## src/rtl/hack_ps2_keyboard.sv

```systemverilog
// PS/2 set-2 receiver and Hack key decoder: scan_valid/frame_err one cycle after the stop-bit edge, kb one cycle later.
// No backpressure: the keyboard drives the pace and every frame is consumed as it arrives.
module hack_ps2_keyboard #(
    parameter int TIMEOUT_CYCLES = 50000,
    parameter int SYNC_STAGES    = 2
) (
    input  logic        clk,
    input  logic        reset,
    input  logic        ps2_clk,
    input  logic        ps2_data,
    output logic [15:0] kb,
    output logic        scan_valid,
    output logic [7:0]  scan_code,
    output logic        frame_err
);
    localparam int IW = $clog2(TIMEOUT_CYCLES + 1);
    localparam logic [IW-1:0] IDLE_MAX = IW'(TIMEOUT_CYCLES);
    localparam logic [IW-1:0] IDLE_ONE = IW'(1);

    logic [SYNC_STAGES-1:0] r_clk_sync, r_data_sync;
    logic                   r_clk_prev;
    logic [3:0]             r_bit_cnt;
    logic [9:0]             r_bits;
    logic [IW-1:0]          r_idle;
    logic                   r_scan_valid, r_frame_err;
    logic [7:0]             r_scan_code;
    logic                   r_brk, r_ext;
    logic [7:0]             r_key;

    logic       w_clk_s, w_data_s, w_edge, w_frame_ok, w_timeout;
    logic [7:0] w_code;

    assign w_clk_s   = r_clk_sync[SYNC_STAGES-1];
    assign w_data_s  = r_data_sync[SYNC_STAGES-1];
    assign w_edge    = r_clk_prev & ~w_clk_s;
    // r_bits[0] holds the start bit, r_bits[9] the parity bit; w_data_s is the stop bit.
    assign w_frame_ok = ~r_bits[0] & (^r_bits[9:1]) & w_data_s;
    assign w_timeout  = (r_bit_cnt != 4'd0) && (r_idle == IDLE_MAX);

    assign kb         = {8'h00, r_key};
    assign scan_valid = r_scan_valid;
    assign scan_code  = r_scan_code;
    assign frame_err  = r_frame_err;

    // Synchronisers reset to the idle-high line level so no false edge follows reset.
    always_ff @(posedge clk or posedge reset) begin
        if (reset) begin
            r_clk_sync  <= '1;
            r_data_sync <= '1;
            r_clk_prev  <= 1'b1;
        end else begin
            r_clk_sync  <= {r_clk_sync[SYNC_STAGES-2:0], ps2_clk};
            r_data_sync <= {r_data_sync[SYNC_STAGES-2:0], ps2_data};
            r_clk_prev  <= w_clk_s;
        end
    end

    always_ff @(posedge clk or posedge reset) begin
        if (reset) begin
            r_bit_cnt    <= 4'd0;
            r_bits       <= 10'd0;
            r_idle       <= '0;
            r_scan_valid <= 1'b0;
            r_frame_err  <= 1'b0;
            r_scan_code  <= 8'h00;
        end else begin
            r_scan_valid <= 1'b0;
            r_frame_err  <= 1'b0;
            if (w_edge) begin
                r_idle <= '0;
                if (r_bit_cnt == 4'd10) begin
                    r_bit_cnt <= 4'd0;
                    if (w_frame_ok) begin
                        r_scan_valid <= 1'b1;
                        r_scan_code  <= r_bits[8:1];
                    end else begin
                        r_frame_err  <= 1'b1;
                    end
                end else begin
                    r_bits    <= {w_data_s, r_bits[9:1]};
                    r_bit_cnt <= r_bit_cnt + 4'd1;
                end
            end else begin
                if (r_idle != IDLE_MAX)
                    r_idle <= r_idle + IDLE_ONE;
                if (w_timeout)
                    r_bit_cnt <= 4'd0;
            end
        end
    end

    always_comb begin
        w_code = 8'd0;
        if (r_ext) begin
            case (r_scan_code)
                8'h6B: w_code = 8'd130;  8'h75: w_code = 8'd131;  8'h74: w_code = 8'd132;
                8'h72: w_code = 8'd133;  8'h6C: w_code = 8'd134;  8'h69: w_code = 8'd135;
                8'h7D: w_code = 8'd136;  8'h7A: w_code = 8'd137;  8'h70: w_code = 8'd138;
                8'h71: w_code = 8'd139;  8'h5A: w_code = 8'd128;
                default: w_code = 8'd0;
            endcase
        end else begin
            case (r_scan_code)
                8'h1C: w_code = 8'd65;  8'h32: w_code = 8'd66;  8'h21: w_code = 8'd67;
                8'h23: w_code = 8'd68;  8'h24: w_code = 8'd69;  8'h2B: w_code = 8'd70;
                8'h34: w_code = 8'd71;  8'h33: w_code = 8'd72;  8'h43: w_code = 8'd73;
                8'h3B: w_code = 8'd74;  8'h42: w_code = 8'd75;  8'h4B: w_code = 8'd76;
                8'h3A: w_code = 8'd77;  8'h31: w_code = 8'd78;  8'h44: w_code = 8'd79;
                8'h4D: w_code = 8'd80;  8'h15: w_code = 8'd81;  8'h2D: w_code = 8'd82;
                8'h1B: w_code = 8'd83;  8'h2C: w_code = 8'd84;  8'h3C: w_code = 8'd85;
                8'h2A: w_code = 8'd86;  8'h1D: w_code = 8'd87;  8'h22: w_code = 8'd88;
                8'h35: w_code = 8'd89;  8'h1A: w_code = 8'd90;
                8'h45: w_code = 8'd48;  8'h16: w_code = 8'd49;  8'h1E: w_code = 8'd50;
                8'h26: w_code = 8'd51;  8'h25: w_code = 8'd52;  8'h2E: w_code = 8'd53;
                8'h36: w_code = 8'd54;  8'h3D: w_code = 8'd55;  8'h3E: w_code = 8'd56;
                8'h46: w_code = 8'd57;  8'h29: w_code = 8'd32;
                8'h41: w_code = 8'd44;  8'h49: w_code = 8'd46;  8'h4A: w_code = 8'd47;
                8'h4E: w_code = 8'd45;  8'h55: w_code = 8'd61;  8'h4C: w_code = 8'd59;
                8'h52: w_code = 8'd39;  8'h54: w_code = 8'd91;  8'h5B: w_code = 8'd93;
                8'h5D: w_code = 8'd92;  8'h0E: w_code = 8'd96;
                8'h5A: w_code = 8'd128; 8'h66: w_code = 8'd129; 8'h76: w_code = 8'd140;
                8'h05: w_code = 8'd141; 8'h06: w_code = 8'd142; 8'h04: w_code = 8'd143;
                8'h0C: w_code = 8'd144; 8'h03: w_code = 8'd145; 8'h0B: w_code = 8'd146;
                8'h83: w_code = 8'd147; 8'h0A: w_code = 8'd148; 8'h01: w_code = 8'd149;
                8'h09: w_code = 8'd150; 8'h78: w_code = 8'd151; 8'h07: w_code = 8'd152;
                default: w_code = 8'd0;
            endcase
        end
    end

    // Releasing a key other than the held one leaves kb alone.
    always_ff @(posedge clk or posedge reset) begin
        if (reset) begin
            r_brk <= 1'b0;
            r_ext <= 1'b0;
            r_key <= 8'd0;
        end else if (r_scan_valid) begin
            if (r_scan_code == 8'hF0) begin
                r_brk <= 1'b1;
            end else if (r_scan_code == 8'hE0) begin
                r_ext <= 1'b1;
            end else begin
                if (!r_brk && (w_code != 8'd0))
                    r_key <= w_code;
                else if (r_brk && (w_code == r_key))
                    r_key <= 8'd0;
                r_brk <= 1'b0;
                r_ext <= 1'b0;
            end
        end
    end
endmodule

```

## config.mk

```make
export PLATFORM = asap7
export DESIGN_NAME = hack_ps2_keyboard
export DESIGN_NICKNAME = d
export VERILOG_FILES = /design/src/rtl/hack_ps2_keyboard.sv
export SDC_FILE = /design/constraint.sdc
export NUM_CORES = 1
export LEC_CHECK = 0
export BUFFER_PORTS_ARGS = -buffer_cell BUFx2_ASAP7_75t_R
export CAP_MARGIN = 20
export CORE_MARGIN = 1
export CORE_UTILIZATION = 45
export CORNER = TC
export DETAILED_ROUTE_END_ITERATION = 12
export GPL_TIMING_DRIVEN = 0
export PLACE_DENSITY = 0.68
export SLEW_MARGIN = 20
export SYNTH_ARGS = -nofsm -noshare
export SYNTH_HDL_FRONTEND = slang
export SYNTH_SLANG_ARGS = --single-unit
```

## constraint.sdc

```tcl
# times in ps, capacitances in fF
create_clock -name clk -period 450 [get_ports clk]
set_input_delay 67.5 -clock clk [delete_from_list [all_inputs] [get_ports clk]]
set_output_delay 67.5 -clock clk [all_outputs]
set_load 1 [all_outputs]
```

Word level (Yosys, flattened, before mapping)
Memory sizes are Yosys's and may differ from the RTL's.
Index checks and enable logic that the tools add are counted.
{"block": "totals", "romBits": 2048, "reg_bits": 55, "output_inout_bits": 26, "inputBits": 4, "n_memories": 1, "wordCells": 74}
{"block": "op_classes", "n_reduce_logical": 15, "n_mux": 18, "n_eq_ne": 18, "addsub": 2, "n_bitwise": 8}
{"memory": "(no name shown)", "depth": 256, "width": 8, "read_ports": 1, "rd_ports_with_merged_regs": 0, "write_ports": 0, "line_no": "103", "source": "case (r_scan_code)"}
{"operator": "== test 8 x 7 -> 1 bit, second input constant", "n": 11}
{"operator": "one-hot mux 8 bit (11 select lines)", "n": 1}
{"operator": "2-to-1 mux 16 bit", "n": 2}
{"operator": "2-to-1 mux 8 bit", "n": 3}
{"operator": "adder 16 x 1 -> 16 bit, second input constant", "n": 1}
{"operator": "== test 16 bit, second input constant", "n": 1}
{"operator": "== test 8 bit, second input constant", "n": 2}
{"operator": "!= test 16 bit, second input constant", "n": 1}
{"operator": "2-to-1 mux 4 bit", "n": 3}
{"operator": "2-to-1 mux 1 bit", "n": 9}
{"operator": "parity 9 bit", "n": 1}
{"operator": "== test 8 bit", "n": 1}
{"operator": "nonzero test 8 bit", "n": 1}
{"operator": "AND reduction 2 bit", "n": 3}
{"operator": "nonzero test 2 bit", "n": 3}
{"operator": "NOT 1 bit", "n": 5}
{"operator": "adder 4 x 1 -> 4 bit, second input constant", "n": 1}
{"operator": "== test 4 bit, second input constant", "n": 1}
{"operator": "AND reduction 4 bit", "n": 1}
{"operator": "nonzero test 4 bit", "n": 1}
{"operator": "AND 1 bit", "n": 3}
{"operator": "logical AND 1 bit", "n": 3}
{"operator": "AND reduction 3 bit", "n": 1}
{"operator": "!= test 2 bit, second input constant", "n": 1}
{"operator": "zero test 1 bit", "n": 1}

Logic depth before layout (Yosys ltp)
{"block": "logic_depth", "ltp_word": 7, "ltp_mapped": 12, "ltp_nobuf": 9}

Worst setup path before layout
Ideal clock, no wire load.
{"block": "synth_timing", "kind": "reg2reg", "start": "register r_scan_code[1] (netlist: scan_code[1])", "end": "register r_key[6]", "stages_incl_launch_ff": 11, "required_ps": 441.5, "setup_ps": 8.5, "arrival_ps": 444.3, "slack_ps": -2.8, "path_buffers": 1, "period_less_slack_ps": 452.8, "path_cell_list": "DFFASRHQNx1 -> BUFx6f -> OR2x6 -> OR5x2 -> AND2x4 -> OA211x2 -> OA33x2 -> XNOR2x1 -> OR3x2 -> OR4x1 -> AO33x2"}
{"block": "synth_via", "elab_chain_cells": 7, "word_cells_on_any_way": 25, "cone_classes": "14 x eq/ne; 3 x mux; 2 x bitwise; 5 x reduce/logical; 1 x memory"}
{"item": "start: declaration", "line_no": "26", "source": "logic [7:0] r_scan_code;"}
{"item": "start signal: assignment", "line_no": "75", "source": "r_scan_code <= r_bits[8:1];"}
{"item": "parallel branches: the longest is 7 deep, another holds memory (256 x 8 bit)"}
{"item": "end signal: assignment", "line_no": "144", "source": "r_key <= w_code;"}
{"item": "end: declaration", "line_no": "28", "source": "logic [7:0] r_key;"}
Several ways; the timed one is not identified.
A chain may end at the register's enable or synchronous reset.

Worst setup path in the final report
{"block": "layout_timing", "start": "register r_scan_code[2] (netlist: scan_code[2])", "end": "register r_key[6]"}
The elaborated chain is that of the path after synthesis.

==> results by group <==
Run status
  • Outcome: finished, final reports clean

Critical path
  • CP Class: reg2reg
  • Startpoint Class: flip-flop
  • Crit path buf inv count: 2
  • Crit-path max FO: 6
  • CP endpoint kind: flip-flop
  • Cells along the critical path: BUFx6f, BUFx6f, XNOR2x2, OR3x1, OA211x2, OAI22x1, OA21x2, XNOR2x2, OR5x1, OR4x1, AO33x2
  • Data arrival, critical path: 500 ps
  • Largest stage delay on the critical path: 67 ps
  • CP Data Required Time: 506 ps
  • Crit path max-delay cell type: DFFASRHQNx1
  • Crit path max-delay family: compound AO/OA/AOI/OAI gates

Clock network
  • Clk pin slew, worst setup/hold paths: 29 ps
  • Skew-Pair Late Insertion Delay: roughly 60 ps
  • Clk sinks: between 50 and 60
  • CTS tree: done
  • CTS buffer count: 5
  • Clk root buf: BUFx4
  • Maximum root-to-sink buffer count: 2
  • # H-tree levels: 2

Die
  • DIE WIDTH: between 10 and 15 um
  • Cell Rows: 44
  • Core box area: 144.3 um2
  • Starting Density: 46.38%
  • Die Span Y: 14.20 um
  • I/O pins: 30
  • Die area: 201.6 um2

Synthesis
  • Avg Cell Area, Syn: 0.1273 um2
  • Cells after Synth: 526
  • Area fraction in compound gates after synthesis: 24.74%
  • Sequential area share after synthesis: about 31%
  • Synth top area share: 31.14%
  • Async SR Flop Fraction: 100.0%
  • Yosys warns: 1
  • Combinational family with the most area after synthesis: simple AND/OR/NAND/NOR gates
  • Top FF cell, synth: DFFASRHQNx1
  • Area leader, netlist: DFFASRHQNx1
  • Distinct cell type count after synthesis: 44
  • Post-Syn Area: approximately 67 um2
  • Adder-cell share of the synthesized area: 0%
  • Xor/xnor share of the synthesized area: 4.595%
  • Simple logic cell fraction of the synthesized area: 30.97%
  • Synth Register Bits: 55
  • Largest cells by area after synthesis: DFFASRHQNx1, NAND2x1, AND3x1

Job
  • # Max-Cap Violations: 0

Detailed routing
  • Wire length per cell: 2.124 um
  • Avg Vias per Cell: 7.533
  • Antenna-violating nets left: 0
  • DRT Wirelength: around 1600 um
  • Drc violations: 0
  • First-pass detailed-route iteration total: 5
  • DRT iter0 DRCs: 142
  • Via count: 5522

Layout
  • Final Non-Filler Cells: 733
  • Number of antenna diodes: 0
  • Nets@finish: ~650
  • Fraction of layout instances using a drive strength above 1: 36.28%
  • Most frequent cells in the layout: DFFASRHQNx1, TIEHIx1, BUFx2
  • Multi-input logic area: 40.75 um2
  • Fill count: 752
  • Register area: between 20 and 25 um2
  • P&R area growth vs syn: 17.68%

Placed design
  • Final HPWL DP: about 1200 um
  • Inst Count DP: 698
  • Pre-CTS WS: -33.34 ps
  • Placer Congestion: 0.6111
  • Port bufs: 21

STA
  • F_max: 2254 MHz
  • Worst-Margin Slew: ~110 ps
  • Final setup violation count: 0
  • Period utilization: 98.59%
  • Final WS setup: 6.336 ps
  • Clk_skew: 4.862 ps
  • Final-report hold violation count: 0
  • Max-slew violations: 0
  • Tmin final: 443.7 ps
  • Slew HR: between 60% and 70%
  • Unrepaired setup endpoints after global routing: true

Power and ir drop
  • Worst IR Drop VDD: between 1500 and 2000 uV
  • Leakage power: a little under 0.08 uW
  • Pwr/cell area: 5749 mW/mm2
  • Final Power: 452.9 uW

GRT
  • Pin count of the biggest net entering global routing: 26
  • First-pass GRT wire length: around 2400 um
  • GR Overflow Total: 0
  • GR Util All Layers: 9.568%
  • Number of global-route vias before repair: 5038

Hold path
  • Worst hold path class: in2async
[timing repair]
item | CTS | global route
setup endpoints to repair | 8 | 9
hold endpoints to repair | 0 | 2
hold buffers | 0 | 2
resized for setup | 24 | 15
pin swaps | 7 | 9
setup buffers | 14 | 12
[routing by layer]
| layer | GRT usage (%) | wire length (um) | up-vias |
|---|---|---|---|
| M7 | 0 | 0 | - |
| M6 | 0 | 0 | 0 |
| M5 | 2.343 | 45 | 0 |
| M4 | 2.285 | 194 | 44 |
| M3 | 20.64 | 817 | 418 |
| M2 | 20.99 | 500 | 3017 |
| M1 | - | - | 2043 |
[state kept, by name, indices dropped and copies added (netlist names), 2 cells and up]
register     flops
scan_code        8
r_clk_sync       2
r_idle          16
r_bits          10
r_bit_cnt        4
r_key            8
r_data_sync      2
[cell families (layout without fill, tap and decap cells)]
family | count (synthesis) | after routing
xor gates and xnor gates | 19 | 19
and+or+nand+nor | 223 | 223
buffers and inverters | 88 | 146
AOI/OAI and AO/OA | 139 | 139
other | 2 | 63
DFF | 55 | 55
[cell type report]
class                           instances  area share (%)
Multi-Input combinational cell        381           51.72
Sequential cell                        55           26.46
Timing Repair Buffer                   51           5.866
Buffer                                 48           5.755
Tie cell                               63           3.497
Tap cell                               88           3.257
Inverter                               39           2.332
Clock buffer                            7          0.9993
Clock inverter                          1          0.1110
[power breakdown]
group / internal, uW / switching (uW) / leakage (uW) / total, uW
Clock: 32.8 / 46.0 / 0.00107 / 78.9
Sequential: 127 / 24.7 / 0.00868 / 151
Combinational: 116 / 107 / 0.0677 / 223
Total: 275 / 178 / 0.0775 / 453
[per-stage QoR]
| step | cell area, um2 | utilization [%] | TNS [ps] | hold WS, ps |
|---|---|---|---|---|
| after floorplan | 69.69 | - | 0 | 46.63 |
| after global placement | 73.79 | 51.12 | -112.6 | 46.82 |
| after detailed placement | 74.36 | 51.52 | -134.3 | 47.11 |
| after CTS | 77.04 | 53.37 | 0 | 0.03458 |
| after global routing | 78.79 | 54.59 | -2.488 | 11.26 |
| final | 78.79 | 54.59 | 0 | 13.82 |
[path summary, 6_finish.rpt]
path                                          startpoint                       end  slack, ps  depth (start not counted)
worst max-delay path            scan_code[2]$_DFFE_PP0P_      r_key[6]$_DFFE_PP0P_          6                         11
worst min-delay path                               reset     r_idle[3]$_DFFE_PP0P_         14                          2
worst max register to register  scan_code[2]$_DFFE_PP0P_      r_key[6]$_DFFE_PP0P_          6                         11
worst min register to register  r_data_sync[0]$_DFF_PP1_  r_data_sync[1]$_DFF_PP1_         45                          1
max in group asynchronous                          reset   r_clk_sync[0]$_DFF_PP1_        350                          3
min in group clk                                 ps2_clk   r_clk_sync[0]$_DFF_PP1_         19                          2
[synth_stat cells (all sizes together), types with 7 or more instances]
cell type,count
BUF,49
XNOR2,14
OR4,17
NAND2,50
AND4,19
AO32,7
DFFASRHQN,55
INV,39
NOR2,13
OR2,13
AOI21,17
OAI21,15
AO21,25
OA21,32
AND3,45
AND2,25
OA211,15
OR3,29
No activity file was read; power rests on OpenSTA's default activity.
